$ cat src/rtl/risc_div_pkg.sv
// Shared constants and types for the memory-mapped iterative divider.
package risc_div_pkg;

    localparam int unsigned DATA_W    = 32;
    localparam int unsigned CNT_W     = 6;
    localparam int unsigned NUM_STEPS = 32;

    // Word offsets within the 16-word register window
    localparam logic [3:0] OFF_DIVIDEND  = 4'd0;
    localparam logic [3:0] OFF_DIVISOR   = 4'd1;
    localparam logic [3:0] OFF_CTRL      = 4'd2;
    localparam logic [3:0] OFF_QUOTIENT  = 4'd3;
    localparam logic [3:0] OFF_REMAINDER = 4'd4;

    // CTRL write bits
    localparam int unsigned CTRL_START  = 0;
    localparam int unsigned CTRL_SIGNED = 1;

    // STATUS read bits
    localparam int unsigned STAT_BUSY   = 0;
    localparam int unsigned STAT_DONE   = 1;
    localparam int unsigned STAT_DBZ    = 2;
    localparam int unsigned STAT_SIGNED = 3;

    typedef enum logic [1:0] {
        S_IDLE = 2'd0,
        S_RUN  = 2'd1,
        S_FIX  = 2'd2
    } state_t;

endpackage

$ cat src/rtl/restoring_div_step.sv
// One restoring-division step: shift in a dividend bit, trial subtract, emit quotient bit.
module restoring_div_step
    import risc_div_pkg::*;
(
    input  logic [DATA_W-1:0] rem_in,
    input  logic              dvd_bit,
    input  logic [DATA_W-1:0] divisor,
    output logic [DATA_W-1:0] rem_out,
    output logic              q_bit
);

    logic [DATA_W-1:0] low;

    // The shifted remainder is 33 bits; rem_in[31] set means it exceeds any divisor
    always_comb begin
        low     = {rem_in[DATA_W-2:0], dvd_bit};
        q_bit   = rem_in[DATA_W-1] | (low >= divisor);
        rem_out = q_bit ? (low - divisor) : low;
    end

endmodule

$ cat src/rtl/divider_responder.sv
// Memory-mapped 32-bit iterative divider on the EX-stage data bus.
module divider_responder
    import risc_div_pkg::*;
#(
    parameter logic [31:0] BASE_ADDR = 32'h0000_FF00
) (
    input  logic              clk,
    input  logic              rst,
    input  logic              mw,
    input  logic [31:0]       addr,
    input  logic [31:0]       wdata,
    output logic [31:0]       rdata,
    output logic              busy,
    output logic              done_irq
);

    state_t state, next_state;

    logic [DATA_W-1:0] dividend_q, divisor_q, quotient_q, remainder_q;
    logic              done_q, dbz_q, signed_q;
    logic [DATA_W-1:0] work_rem, work_dvd, work_dsr;
    logic [CNT_W-1:0]  cnt;
    logic              neg_quo, neg_rem;

    logic              sel, wr_en, ctrl_wr, start, go, dbz_hit, last_step;
    logic [3:0]        off;
    logic [DATA_W-1:0] step_rem;
    logic              step_q;

    // Bus decode; every write is dropped while a division is in flight
    always_comb begin
        sel       = (addr[31:4] == BASE_ADDR[31:4]);
        off       = addr[3:0];
        wr_en     = mw && sel && (state == S_IDLE);
        ctrl_wr   = wr_en && (off == OFF_CTRL);
        start     = ctrl_wr && wdata[CTRL_START];
        go        = start && (divisor_q != '0);
        dbz_hit   = start && (divisor_q == '0);
        last_step = (cnt == CNT_W'(NUM_STEPS - 1));
    end

    restoring_div_step u_step (
        .rem_in  (work_rem),
        .dvd_bit (work_dvd[DATA_W-1]),
        .divisor (work_dsr),
        .rem_out (step_rem),
        .q_bit   (step_q)
    );

    always_ff @(posedge clk or posedge rst) begin
        if (rst) state <= S_IDLE;
        else     state <= next_state;
    end

    always_comb begin
        next_state = state;
        case (state)
            S_IDLE:  if (go) next_state = S_RUN;
            S_RUN:   if (last_step) next_state = S_FIX;
            S_FIX:   next_state = S_IDLE;
            default: next_state = S_IDLE;
        endcase
    end

    always_ff @(posedge clk or posedge rst) begin
        if (rst) begin
            busy     <= 1'b0;
            done_irq <= 1'b0;
        end else begin
            busy     <= (next_state != S_IDLE);
            done_irq <= (state == S_FIX) || dbz_hit;
        end
    end

    // Register file and iteration datapath
    always_ff @(posedge clk or posedge rst) begin
        if (rst) begin
            dividend_q  <= '0;
            divisor_q   <= '0;
            quotient_q  <= '0;
            remainder_q <= '0;
            done_q      <= 1'b0;
            dbz_q       <= 1'b0;
            signed_q    <= 1'b0;
            work_rem    <= '0;
            work_dvd    <= '0;
            work_dsr    <= '0;
            cnt         <= '0;
            neg_quo     <= 1'b0;
            neg_rem     <= 1'b0;
        end else begin
            if (wr_en && off == OFF_DIVIDEND) dividend_q <= wdata;
            if (wr_en && off == OFF_DIVISOR)  divisor_q  <= wdata;
            if (ctrl_wr) begin
                signed_q <= wdata[CTRL_SIGNED];
                done_q   <= 1'b0;
                dbz_q    <= 1'b0;
            end
            if (dbz_hit) begin
                quotient_q  <= '1;
                remainder_q <= dividend_q;
                done_q      <= 1'b1;
                dbz_q       <= 1'b1;
            end
            if (go) begin
                work_dvd <= (wdata[CTRL_SIGNED] && dividend_q[DATA_W-1]) ? -dividend_q : dividend_q;
                work_dsr <= (wdata[CTRL_SIGNED] && divisor_q[DATA_W-1])  ? -divisor_q  : divisor_q;
                work_rem <= '0;
                cnt      <= '0;
                neg_quo  <= wdata[CTRL_SIGNED] && (dividend_q[DATA_W-1] ^ divisor_q[DATA_W-1]);
                neg_rem  <= wdata[CTRL_SIGNED] && dividend_q[DATA_W-1];
            end
            // Quotient bits shift into the low end of the dividend register
            if (state == S_RUN) begin
                work_rem <= step_rem;
                work_dvd <= {work_dvd[DATA_W-2:0], step_q};
                cnt      <= cnt + CNT_W'(1);
            end
            if (state == S_FIX) begin
                quotient_q  <= neg_quo ? -work_dvd : work_dvd;
                remainder_q <= neg_rem ? -work_rem : work_rem;
                done_q      <= 1'b1;
            end
        end
    end

    always_comb begin
        rdata = '0;
        if (sel) begin
            case (off)
                OFF_DIVIDEND:  rdata = dividend_q;
                OFF_DIVISOR:   rdata = divisor_q;
                OFF_CTRL: begin
                    rdata[STAT_BUSY]   = busy;
                    rdata[STAT_DONE]   = done_q;
                    rdata[STAT_DBZ]    = dbz_q;
                    rdata[STAT_SIGNED] = signed_q;
                end
                OFF_QUOTIENT:  rdata = quotient_q;
                OFF_REMAINDER: rdata = remainder_q;
                default:       rdata = '0;
            endcase
        end
    end

endmodule

$ cat config.mk
export PLATFORM = ihp-sg13g2
export DESIGN_NAME = divider_responder
export DESIGN_NICKNAME = d
export VERILOG_FILES = /design/src/rtl/risc_div_pkg.sv /design/src/rtl/restoring_div_step.sv /design/src/rtl/divider_responder.sv
export SDC_FILE = /design/constraint.sdc
export NUM_CORES = 1
export LEC_CHECK = 0
export BUFFER_PORTS_ARGS = -buffer_cell sg13g2_buf_4
export CAP_MARGIN = 15
export CORE_MARGIN = 18
export CORE_UTILIZATION = 40
export CTS_CLUSTER_SIZE = 8
export DETAILED_ROUTE_END_ITERATION = 6
export HOLD_SLACK_MARGIN = 0.08
export SYNTH_ARGS = -nofsm -noshare
export SYNTH_HDL_FRONTEND = slang
export SYNTH_SLANG_ARGS = --single-unit
export TNS_END_PERCENT = 10
$ cat constraint.sdc
create_clock -name clk -period 5.6 [get_ports clk]
set_input_delay 0.28 -clock clk [delete_from_list [all_inputs] [get_ports clk]]
set_output_delay 0.28 -clock clk [all_outputs]
set_load 0.02 [all_outputs]
; After elaboration in Yosys (flattened, before gate mapping)
; Cells that the tools add are included.
; W data, S select, Z words.
[word_totals]
register_bits = 239
in_bits = 67
out_inout_bits = 34
[classes]
n_addsub = 6
order_cmp = 1
eq_ne = 8
mux = 24
bitwise_logic = 2
reduce_logical = 21
[ops]
columns = operator, n
row1 = $mux W32, 14
row2 = $neg A32 Y32, 4
row3 = $pmux W28 S4, 1
row4 = $ge A32 B32 Y1, 1
row5 = $logic_not A32 Y1, 1
row6 = $reduce_bool A32 Y1, 1
row7 = $sub A32 B32 Y32, 1
row8 = $eq A28 B12 Y1 const B, 1
row9 = $pmux W4 S5, 1
row10 = $mux W6, 2
row11 = $logic_and A1 B1 Y1, 11
row12 = $eq A4 B2 Y1 const B, 2
row13 = $reduce_bool A2 Y1, 4
row14 = $add A6 B1 Y6 const B, 1
row15 = $eq A6 B5 Y1 const B, 1
row16 = $eq A4 B1 Y1 const B, 1
row17 = $eq A4 B3 Y1 const B, 1
row18 = $logic_not A4 Y1, 1
row19 = $mux W2, 2
row20 = $pmux W2 S2, 1
row21 = $mux W1, 3
row22 = $reduce_bool A3 Y1, 1
row23 = $eq A2 B1 Y1 const B, 1
row24 = $eq A2 B2 Y1 const B, 1
row25 = 4 further kinds, 4

; Longest topological paths before layout
; Gate-level depths: netlist of run 1.
[depth]
word_depth = 9
mapped_depth = 17

; Hierarchy
; Synthesis of run 1 repeated with hierarchy kept, for this count alone.
[unflattened]
hier_cells = 1873
hier_area_um2 = 28666.4
[by_module_without_submodules]
columns = mod, instances, cells_per_inst, area_each_um2
row1 = divider_responder, 1, 1496, 24914.4
row2 = restoring_div_step, 1, 377, 3752.0

; Least setup slack after synthesis of run 1
; No wires, ideal clock.
[synth_path]
path_type = register to register
startpoint = reg work_dvd[0]
endpoint = reg quotient_q[31]
arrival_time_ps = 2142
path_slack_ps = 3326
path_stages_with_launch = 18
period_less_slack_ps = 2274
cell_sequence = dfrbpq_1 > buf_4 > or4_1 > buf_1 > nor4_2 > nand2_1 > or4_1 > buf_2 > nor3_2 > nand4_1 > buf_2 > or4_1 > or4_1 > buf_1 > or3_1 > o21ai_1 > xor2_1 > a22oi_1
[synth_via]
elab_chain_len = 3
[synth_lines]
columns = item, line
row1 = "start, declared", divider_responder.sv:21  ; logic [DATA_W-1:0] work_rem, work_dvd, work_dsr;
row2 = "start signal, assigned", divider_responder.sv:106  ; work_dvd <= (wdata[CTRL_SIGNED] && dividend_q[DATA_W-1]) ? -dividend_q : dividend_q;
row3 = "start signal, assigned", divider_responder.sv:116  ; work_dvd <= {work_dvd[DATA_W-2:0], step_q};
row4 = $neg A32 Y32, divider_responder.sv:120  ; quotient_q <= neg_quo ? -work_dvd : work_dvd;
row5 = $mux W32, divider_responder.sv:120
row6 = $mux W32, divider_responder.sv:119  ; if (state == S_FIX) begin
row7 = "end signal, assigned", divider_responder.sv:120
row8 = "end, declared", divider_responder.sv:19  ; logic [DATA_W-1:0] dividend_q, divisor_q, quotient_q, remainder_q;
; Every way passes these cells.
; A chain may end at the register's enable or synchronous reset.

; Final worst setup path of run 1
[layout_path]
startpoint = reg divisor_q[0]
endpoint = reg quotient_q[8]
[layout_via]
elab_chain_len = 3
[layout_lines]
columns = item, line
row1 = "start, declared", divider_responder.sv:19
row2 = "start signal, assigned", divider_responder.sv:93  ; if (wr_en && off == OFF_DIVISOR) divisor_q <= wdata;
row3 = $logic_not A32 Y1, divider_responder.sv:38  ; dbz_hit = start && (divisor_q == '0);
row4 = $logic_and A1 B1 Y1, divider_responder.sv:38
row5 = $reduce_bool A2 Y1 (no source line), --
; Every way passes these cells.

==> results of run 1 <==
[critical path, stage by stage (launching register included)]
cell and delay [ns]:
dfrbpq_1 0.24, nor4_2 0.21, nand4_1 0.25, nor4_2 0.22, nand4_1 0.28, nor4_2 0.31, nand3_1 0.16, or2_1 0.18
or2_1 0.23, buf_1 0.20, buf_1 0.18, buf_1 0.18, buf_1 0.17, buf_1 0.17, a22oi_1 0.10
[cells in the final DEF, fill, tap and decap left out, drive strengths merged, types with 6 or more instances in the layout]
master	instances
nor2	127
nor2b	66
and4	6
nand2	160
xor2	60
nor4	25
or2	22
inv	130
nand2b	44
a22oi	113
or4	17
and2	22
mux2	82
buf	299
o21ai	173
xnor2	128
a21o	11
a21oi	59
dfrbpq	239
a221oi	39
nor3	35
nand4	11
nand3	36
[final cells by class]
class / count / area, µm²
clock buffer: 41 / 1660
clock inverter: 1 / 5.44
fill: 4127 / 38900
inverter: 129 / 715
multi-input combinational: 1246 / 13300
sequential: 239 / 11700
timing repair buffer: 258 / 2600
[state kept, by name (all words and copies together) (netlist names)]
signal,cells
cnt,6
work_dsr,32
signed_q,1
done_q,1
divisor_q,32
quotient_q,32
dbz_q,1
work_dvd,32
state,2
done_irq,1
neg_rem,1
dividend_q,32
work_rem,32
remainder_q,32
busy,1
neg_quo,1
[logic make-up (layout without fill, tap and decap cells)]
kind of cell | after synthesis | after routing | synth area share, %
xor gates and xnor gates | 188 | 188 | 9.74
and+or+nand+nor | 581 | 581 | 18.0
muxes | 82 | 82 | 5.31
AOI/OAI and AO/OA | 395 | 395 | 14.4
buffers and inverters | 388 | 429 | 10.7
DFF | 239 | 239 | 41.8
[power by group]
| group | internal [mW] | total (mW) | switching [mW] |
|---|---|---|---|
| Sequential | 2.24 | 2.24 | 0.00000000520 |
| Combinational | 0.0286 | 0.0696 | 0.0407 |
| Clock | 0.947 | 1.47 | 0.517 |
| Total | 3.22 | 3.78 | 0.558 |
[metal layers]
layer   GRT usage [%]  vias up
Metal1              -     6470
Metal2           20.4     5990
Metal3           14.1      320
Metal4          0.194        2
Metal5              0        -
[per-stage QoR]
| step | hold slack [ns] | std cells | setup slack (ns) | utilization [%] | total power [mW] |
|---|---|---|---|---|---|
| floorplan | 0.259 | 1873 | 1.07 | - | 2.31 |
| global placement | 0.278 | 1872 | 2.53 | 41.1 | 2.33 |
| detailed placement | 0.280 | 1872 | 2.44 | 41.1 | 2.33 |
| CTS | 0.143 | 1914 | 2.43 | 43.6 | 3.78 |
| global route | 0.135 | 1914 | 2.11 | 43.6 | 3.85 |
| finish | 0.176 | 1914 | 2.39 | 43.6 | 3.78 |
[final timing paths]
| kind | depth (start not counted) | to |
|---|---|---|
| setup reg to reg | 14 | quotient_q[8]$_DFFE_PP0P_ |
| hold / removal | 2 | divisor_q[27]$_DFFE_PP0P_ |
| min in group asynchronous | 2 | divisor_q[24]$_DFFE_PP0P_ |
| hold reg to reg | 2 | signed_q$_DFFE_PP0P_ |
| setup / recovery | 14 | quotient_q[8]$_DFFE_PP0P_ |
| max in group asynchronous | 7 | work_dsr[6]$_DFFE_PP0P_ |
==> summary.md, run 1 <==
| Metric | Value |
|---|---|
| CP Class | reg -> reg |
| Post CTS Setup Buffer Count | 0 |
| Reg2Reg Setup Slack | 2.39 ns |
| Vias in the first global route | 12806 |
| Setup Skew | 0.0116 ns |
| Synth Register Bits | 239 |
| Cell Rows | 69 |
| Worst-Margin Slew | 0.808 ns |
| Lkg Pwr | 2600 nW |
| Max Slew Vio Count | 0 |
| Area Growth Syn to Fin | 7.06% |
| Initial antenna violation count | 0 |
| Mapped cell area | 0.0280 mm² |
| Worst VDD drop | 5470 µV |
| Total track usage | 8.53% |
| Clock Sink Count | 239 |
| Clock tree buffer depth | 3 |
| # resized after CTS | 0 |
| HP Start | wdata[27] |
| Synth area leader | dfrbpq_1 |
| Hold Buf Count CTS | 0 |
| Crit path from | divisor_q[0]$_DFFE_PP0P_ |
| Gr ovfl total | 0 |
| Nets@finish | 1980 |
| Hold crit path type | in -> reg |
| Area contributors post-synth | dfrbpq_1, xnor2_1, o21ai_1, buf_1, mux2_1 |
| YS warnings | 1 |
| Initial DRC Count | 806 |
| Die X | 301 µm |
| Post-DP HPWL | 47.3 mm |
| Diodes inserted | 0 |
| Main synth FF type | dfrbpq_1 |
| Tap cells | 0 |
| Finished Cell Area | 0.0300 mm² |
| Synth top area share | 41.8% |
| RSZ-0062 raised after global routing | no |
| Wire length on Metal4 | 2.36 mm |
| Clock root buffer | buf_8 |
| Setup violators final | 0 |
| Pin count of the biggest net entering global routing | 9 |
| Via/cell ratio | 6.68 |
| Syn avg cell area | 15.0 µm² |
| Relative slew slack | 67.8% |
| Status | finished clean |
| Starting Density | 40.7% |
| Post-synth top cells | dfrbpq_1, buf_1, o21ai_1 |
| Dpl cell area | 0.0283 mm² |
| Peak Freq | 312 MHz |
| Antenna violation net count after detailed routing | 0 |
| CP Launch Type | register |
| Number of H-tree levels | 3 |
| Vias | 12782 |
| Power per cell area | 126 mW/mm² |
| Max-cap violations | 0 |
| # port buffers | 100 |
| Final Hold Viols | 0 |
| Syn Nets | 1940 |
| Num ports | 101 |
| Routed length on Metal2 | 29.8 mm |
| Pins over their fanout limit | 0 |
| Core Region | 0.0689 mm² |
| Worst EP required | 5.77 ns |
| First drt pass iteration count | 5 |
| Top Metal Used | Metal5 |
| Crit share post-route | 57.3% |
| WL/cell | 31.0 µm |
| Worst path arrival time | 3.38 ns |
| Seq/Total Area, Yosys | 41.8% |
| Synth unique cells | 35 |
| DR DRC count | 0 |
| Die area | 0.0904 mm² |
| Clk slew on worst S/H paths | 0.03 ns |
| Worst-skew pair later-pin latency | 0.30 ns |
| Num CTS Buffers | 39 |
| First-pass GRT wire length | 90.6 mm |
| Minimum clock period | 3.21 ns |
| Die Height | 301 µm |
| Worst Path Max Fanout | 8 |
| Count leader, synth | dfrbpq_1 |
| Setup_tns | 0 ns |
| Gate Count Post-Synth | 1873 |
| Gpl congestion | 0.485 |
| Detail Route Metal3 WL | 27.2 mm |
| WL final | 59.4 mm |
| Reg-to-Reg Start | divisor_q[0]$_DFFE_PP0P_ |
| CTS tree | done |
| Share of cells above drive strength 1 | 7.94% |
| Worst Setup End Kind | register |
No activity file was read; power rests on OpenSTA's default activity.
==> run 2, diff against run 1 <==
Clock period 5.6 ns to 2.77 ns, I/O delays scaled along.
==> run 2 against run 1 <==
Net effect: sequential power grew 100%; count of clock-buffer cells in the layout unchanged; clock skew shrank 0.0017 ns; sequential share of layout area down 1.1 points; routed wire length is 3.8% higher; hold slack got worse by 0.047 ns; non-clock buffer count rose by 70.
==> summary.md, run 2 (same netlist as run 1, synthesis figures left out) <==
| Metric | Value |
|---|---|
| Status | finished clean |
| WL/cell | 31.1 µm |
| CP Class | reg -> reg |
| Worst EP required | 2.93 ns |
| Post-Layout Cell Count | 1984 |
| Cell Rows | 69 |
| Crit share post-route | 91.8% |
| Minimum clock period | 2.54 ns |
| Initial antenna violation count | 0 |
| Crit path from | work_dvd[0]$_DFFE_PP0P_ |
| Lkg Pwr | 2550 nW |
| Sw power | 1.15 mW |
| Int Pwr | 6.54 mW |
| First drt pass iteration count | 5 |
| CP Launch Type | register |
| Crit path capture | quotient_q[31]$_DFFE_PP0P_ |
| Max Slew Vio Count | 0 |
| Most frequent CP cell | or4_1 |
| Tap cells | 0 |
| Worst Path Max Fanout | 7 |
| Commonest non-fill, non-tap cell in the layout | dfrbpq_1 |
| GRT Metal3 Usage | 14.3% |
| Sw Ratio | 14.9% |
| CP cell instances | or4_1 > nor4_2 > nand2_1 > or4_1 > nor3_2 > nand4_1 > or4_1 > or4_1 > or3_1 > o21ai_1 > xor2_1 > a22oi_1 |
| Area Growth Syn to Fin | 10.2% |
| Comb power frac | 2.3% |
| Reg power frac | 59.0% |
| Placed insts | 1908 |
| # port buffers | 100 |
| Vias in the first global route | 13314 |
| Final Hold Viols | 0 |
| Hold crit path type | in -> async |
| Worst-skew pair later-pin latency | 0.30 ns |
| Critical Path Max Stage Delay | 0.31 ns |
| Grt Metal2 use | 21.8% |
| WL final | 61.6 mm |
| Die Height | 301 µm |
| Nets@finish | 2050 |
| Initial DRC Count | 831 |
| Setup Skew | 0.00990 ns |
| DR DRC count | 0 |
| Commonest cells after routing, fill and taps aside | dfrbpq_1, buf_1, o21ai_1 |
| RSZ-0062 raised after global routing | no |
| Pins over their fanout limit | 0 |
| Routed length on Metal2 | 31.7 mm |
| Clock root buffer | buf_8 |
| Worst-Margin Slew | 0.483 ns |
| Total track usage | 8.90% |
| Post-DP HPWL | 48.8 mm |
| Reg-to-Reg Start | work_dvd[0]$_DFFE_PP0P_ |
| First-pass GRT wire length | 94.3 mm |
| Detail Route Metal3 WL | 27.5 mm |
| Relative slew slack | 80.7% |
| Setup slack after layout | 0.227 ns |
| Busiest grt layer | Metal2 |
| Clock tree buffer depth | 3 |
| Clock Sink Count | 239 |
| Fill cells | 4124 |
| R2R cell count | 12 |
| CP max stage cell | or4_1 |
| Setup violators final | 0 |
| Worst R2R End | quotient_q[31]$_DFFE_PP0P_ |
| Reg2Reg Setup Slack | 0.23 ns |
| Worst VDD drop | 16500 µV |
| Vias | 13208 |
| Number of H-tree levels | 3 |
| Peak Freq | 393 MHz |
| Worst path arrival time | 2.70 ns |
| Pre-CTS WS | 0.295 ns |
| Gpl congestion | 0.485 |
| Sequential Area | 0.0117 mm² |
| Via/cell ratio | 6.66 |
| Grt Metal4 use | 0.194% |
| Num CTS Buffers | 39 |
| Worst Setup End Kind | register |
| Diodes inserted | 0 |
| Pin count of the biggest net entering global routing | 9 |
| Num ports | 101 |
| Starting Density | 40.7% |
| Multi-input gate area | 0.0133 mm² |
| Die area | 0.0904 mm² |
| Die X | 301 µm |
| Antenna violation net count after detailed routing | 0 |
| Clock power share | 38.7% |
| Power per cell area | 249 mW/mm² |
| Clk slew on worst S/H paths | 0.03 ns |
| Share of cells above drive strength 1 | 8.52% |
| Max-cap violations | 0 |
| Gr ovfl total | 0 |
| Setup_tns | 0 ns |
| # resized after CTS | 0 |
| Wire length on Metal4 | 2.43 mm |
| Core Region | 0.0689 mm² |
| CTS tree | done |
==> run 2: changes by cell type in the layout (fill, tap and decap cells not counted), sizes merged <==
cell,change
buf,+38
dlygate4sd3,+32
==> run 2: power groups by stage <==
stage	registers [mW]	clock network (mW)	logic [mW]
floorplan	4.59	0	0.0491
global placement	4.57	0	0.142
detailed placement	4.57	0	0.144
CTS	4.54	2.97	0.174
global route	4.53	3.10	0.188
finish	4.54	2.97	0.174
==> run 2: worst max-delay path, delay by kind of cell, from the launching register on <==
family          cells  cell delay (ns)
simple gates        9             1.86
flops               1             0.24
compound gates      2             0.17
xor+xnor            1             0.12
==> run 2: repair_timing <==
action,4_1_cts,5_1_grt
hold buffers,32,0
setup buffers,0,2
hold endpoints to repair,63,0
setup endpoints to repair,0,2
==> run 2: routing by layer <==
layer / up-vias / part of all wire (%)
Metal2: 6187 / 51
Metal3: 409 / 45
Metal5: - / 0.037
Metal1: 6608 / -
Metal4: 4 / 3.9
==> run 2: final cells by class <==
class,instances,area share [%]
multi-input combinational,1246,43.1
sequential,239,37.9
timing repair buffer,328,11.2
clock buffer,41,5.39
inverter,129,2.32
clock inverter,1,0.0176
==> run 2: worst min path at each step <==
stage,depth (start not counted),from,slack [ns],to
after floorplan,1,cnt[5]$_DFFE_PP0P_,0.26,state[1]$_DFF_PP0_
after global placement,2,cnt[3]$_DFFE_PP0P_,0.28,cnt[3]$_DFFE_PP0P_
after detailed placement,1,cnt[2]$_DFFE_PP0P_,0.29,cnt[2]$_DFFE_PP0P_
after CTS,2,rst,0.11,dividend_q[27]$_DFFE_PP0P_
after global routing,2,rst,0.11,dividend_q[27]$_DFFE_PP0P_
final,2,rst,0.13,dividend_q[27]$_DFFE_PP0P_
==> run 2: through the flow <==
step                hold slack, ns  util (%)  power (mW)  instance area [µm²]
CTS                          0.114      44.8        7.68                30900
floorplan                    0.259         -        4.64                28000
detailed placement           0.287      41.6        4.72                28700
global placement             0.275      41.6        4.72                28700
finish                       0.130      44.8        7.68                30900
global route                 0.110      44.8        7.82                30900
==> run 3, diff against run 2 <==
Clock period 2.77 ns to 3.1 ns, I/O delays scaled along.
==> run 3 against run 2 <==
Net effect: die area unchanged; largest cell class unchanged; clock power decreased by 10%; largest power group unchanged; routed wire length barely moved; clock skew increased by 0.0036 ns; combinational power down 11%; count of clock-buffer cells in the layout unchanged; final cell count shrank 1.2%; sequential power decreased by 11%; via count fell by 0.70%.
==> summary.md, run 3 (same netlist as run 1, synthesis figures left out) <==
| Metric | Value |
|---|---|
| Status | finished clean |
| # port buffers | 100 |
| Power per cell area | 224 mW/mm² |
| HP Start | cnt[5]$_DFFE_PP0P_ |
| Initial antenna violation count | 0 |
| Hold crit path type | reg -> reg |
| Num ports | 101 |
| Max Slew Vio Count | 0 |
| Post-DP HPWL | 48.4 mm |
| Share of cells above drive strength 1 | 8.26% |
| Vias in the first global route | 13009 |
| Post CTS Setup Buffer Count | 0 |
| Critical Path Max Stage Delay | 0.26 ns |
| Max-cap violations | 0 |
| Finished Cell Area | 0.0307 mm² |
| CTS tree | done |
| Worst Path Buf+Inv | 2 |
| Setup violators final | 0 |
| CP Launch Type | register |
| Post-Layout Cell Count | 1961 |
| Tap cells | 0 |
| First-pass GRT wire length | 93.6 mm |
| Die Height | 301 µm |
| CP max stage cell | nand4_1 |
| Cell Rows | 69 |
| Nets@finish | 2027 |
| Minimum clock period | 2.63 ns |
| CP Class | reg -> reg |
| Via/cell ratio | 6.69 |
| Clk slew on worst S/H paths | 0.02 ns |
| Clock root buffer | buf_8 |
| Gr ovfl total | 0 |
| Worst-skew pair later-pin latency | 0.30 ns |
| Design Power | 6.87 mW |
| Worst-Margin Slew | 0.844 ns |
| Commonest non-fill, non-tap cell in the layout | dfrbpq_1 |
| Diodes inserted | 0 |
| Crit share post-route | 84.9% |
| Worst Setup End Kind | register |
| Setup Skew | 0.0135 ns |
| Int Pwr | 5.84 mW |
| Worst Path Max Fanout | 8 |
| Worst path arrival time | 2.79 ns |
| Dpl cell area | 0.0285 mm² |
| Number of H-tree levels | 3 |
| Area Growth Syn to Fin | 9.39% |
| Lkg Pwr | 2570 nW |
| Clock power share | 38.7% |
| Die X | 301 µm |
| Relative slew slack | 66.4% |
| Worst R2R End | remainder_q[19]$_DFFE_PP0P_ |
| Reg power frac | 59.0% |
| Worst EP required | 3.26 ns |
| Setup_tns | 0 ns |
| Crit-path leading delay family | simple AND/OR/NAND/NOR gates |
| Commonest cells after routing, fill and taps aside | dfrbpq_1, o21ai_1, buf_1 |
| WL final | 61.7 mm |
| Num CTS Buffers | 39 |
| Die area | 0.0904 mm² |
| RSZ-0062 raised after global routing | no |
| Clock tree buffer depth | 3 |
| Clock Sink Count | 239 |
| Reg2Reg Setup Slack | 0.47 ns |
| Initial DRC Count | 920 |
| Vias | 13116 |
| Pin count of the biggest net entering global routing | 9 |
| Sw Ratio | 14.9% |
| Worst VDD drop | 18700 µV |
| WL/cell | 31.4 µm |
| Reg-to-Reg Start | divisor_q[0]$_DFFE_PP0P_ |
| Placed insts | 1887 |
| First drt pass iteration count | 5 |
| Gpl congestion | 0.486 |
| Setup slack after layout | 0.468 ns |
| DR DRC count | 0 |
| Most frequent CP cell | nor4_2 |
| Worst hold endpoint | state[1]$_DFF_PP0_ |
| Antenna violation net count after detailed routing | 0 |
| Final Hold Viols | 0 |
| Core Region | 0.0689 mm² |
| Comb power frac | 2.3% |
| CP cell instances | nor4_2 > nand4_1 > nor4_2 > nand4_1 > nor4_2 > nand3_1 > or2_1 > or2_1 > buf_1 > buf_1 > mux2_1 > nand2_1 > o21ai_1 |
| Pre-CTS WS | 0.475 ns |
| Sw power | 1.03 mW |
| Starting Density | 40.7% |
| Hold Path Cell Cnt | 1 |
| Peak Freq | 380 MHz |
| R2R cell count | 13 |
| Pins over their fanout limit | 0 |
| Total track usage | 8.84% |
-- run 3: cell count changes in the layout (fill, tap and decap cells not counted), sizes merged --
| cell | delta |
|---|---|
| buf | -23 |
-- run 3: stage by stage --
stage	utilization, %	hold WS, ns
4_1_cts	44.5	0.286
6_report	44.5	0.290
2_1_floorplan	-	0.259
3_5_place_dp	41.3	0.274
5_1_grt	44.5	0.304
3_3_place_gp	41.3	0.275
-- run 3: final cells by class --
cell class / count / area (µm²)
inverter: 129 / 717
timing repair buffer: 305 / 3250
multi-input combinational: 1246 / 13300
clock inverter: 1 / 5.44
sequential: 239 / 11700
clock buffer: 41 / 1660
fill: 4106 / 38200
-- run 3: repair_timing --
| item | in CTS | in global routing |
|---|---|---|
| setup endpoints to repair | 0 | 0 |
| hold endpoints to repair | 63 | 0 |
| hold buffers | 32 | 0 |
| gates resized for setup | 0 | 0 |
-- run 3: worst max path at each step --
stage | endpoint | cells past startpoint | from | slack (ns)
4_1_cts | remainder_q[19]$_DFFE_PP0P_ | 13 | divisor_q[0]$_DFFE_PP0P_ | 0.48
2_1_floorplan | busy$_DFF_PP0_ | 1 | rst | 0.69
6_report | remainder_q[19]$_DFFE_PP0P_ | 13 | divisor_q[0]$_DFFE_PP0P_ | 0.47
3_5_place_dp | remainder_q[19]$_DFFE_PP0P_ | 13 | divisor_q[0]$_DFFE_PP0P_ | 0.47
3_3_place_gp | remainder_q[22]$_DFFE_PP0P_ | 13 | divisor_q[0]$_DFFE_PP0P_ | 0.53
5_1_grt | remainder_q[12]$_DFFE_PP0P_ | 14 | divisor_q[0]$_DFFE_PP0P_ | 0.21
-- run 3: metal layers --
metal	routed length, µm	global-route usage, %	part of all wire [%]
Metal2	32000	21.9	52
Metal3	27200	14.1	44
Metal4	2430	0.137	3.9
Metal5	18	0	0.029
-- run 3: power groups by stage --
stage	logic, mW	registers (mW)	clock network (mW)
4_1_cts	0.154	4.05	2.66
3_3_place_gp	0.126	4.09	0
6_report	0.155	4.05	2.66
3_5_place_dp	0.127	4.09	0
5_1_grt	0.166	4.05	2.77
2_1_floorplan	0.0439	4.10	0
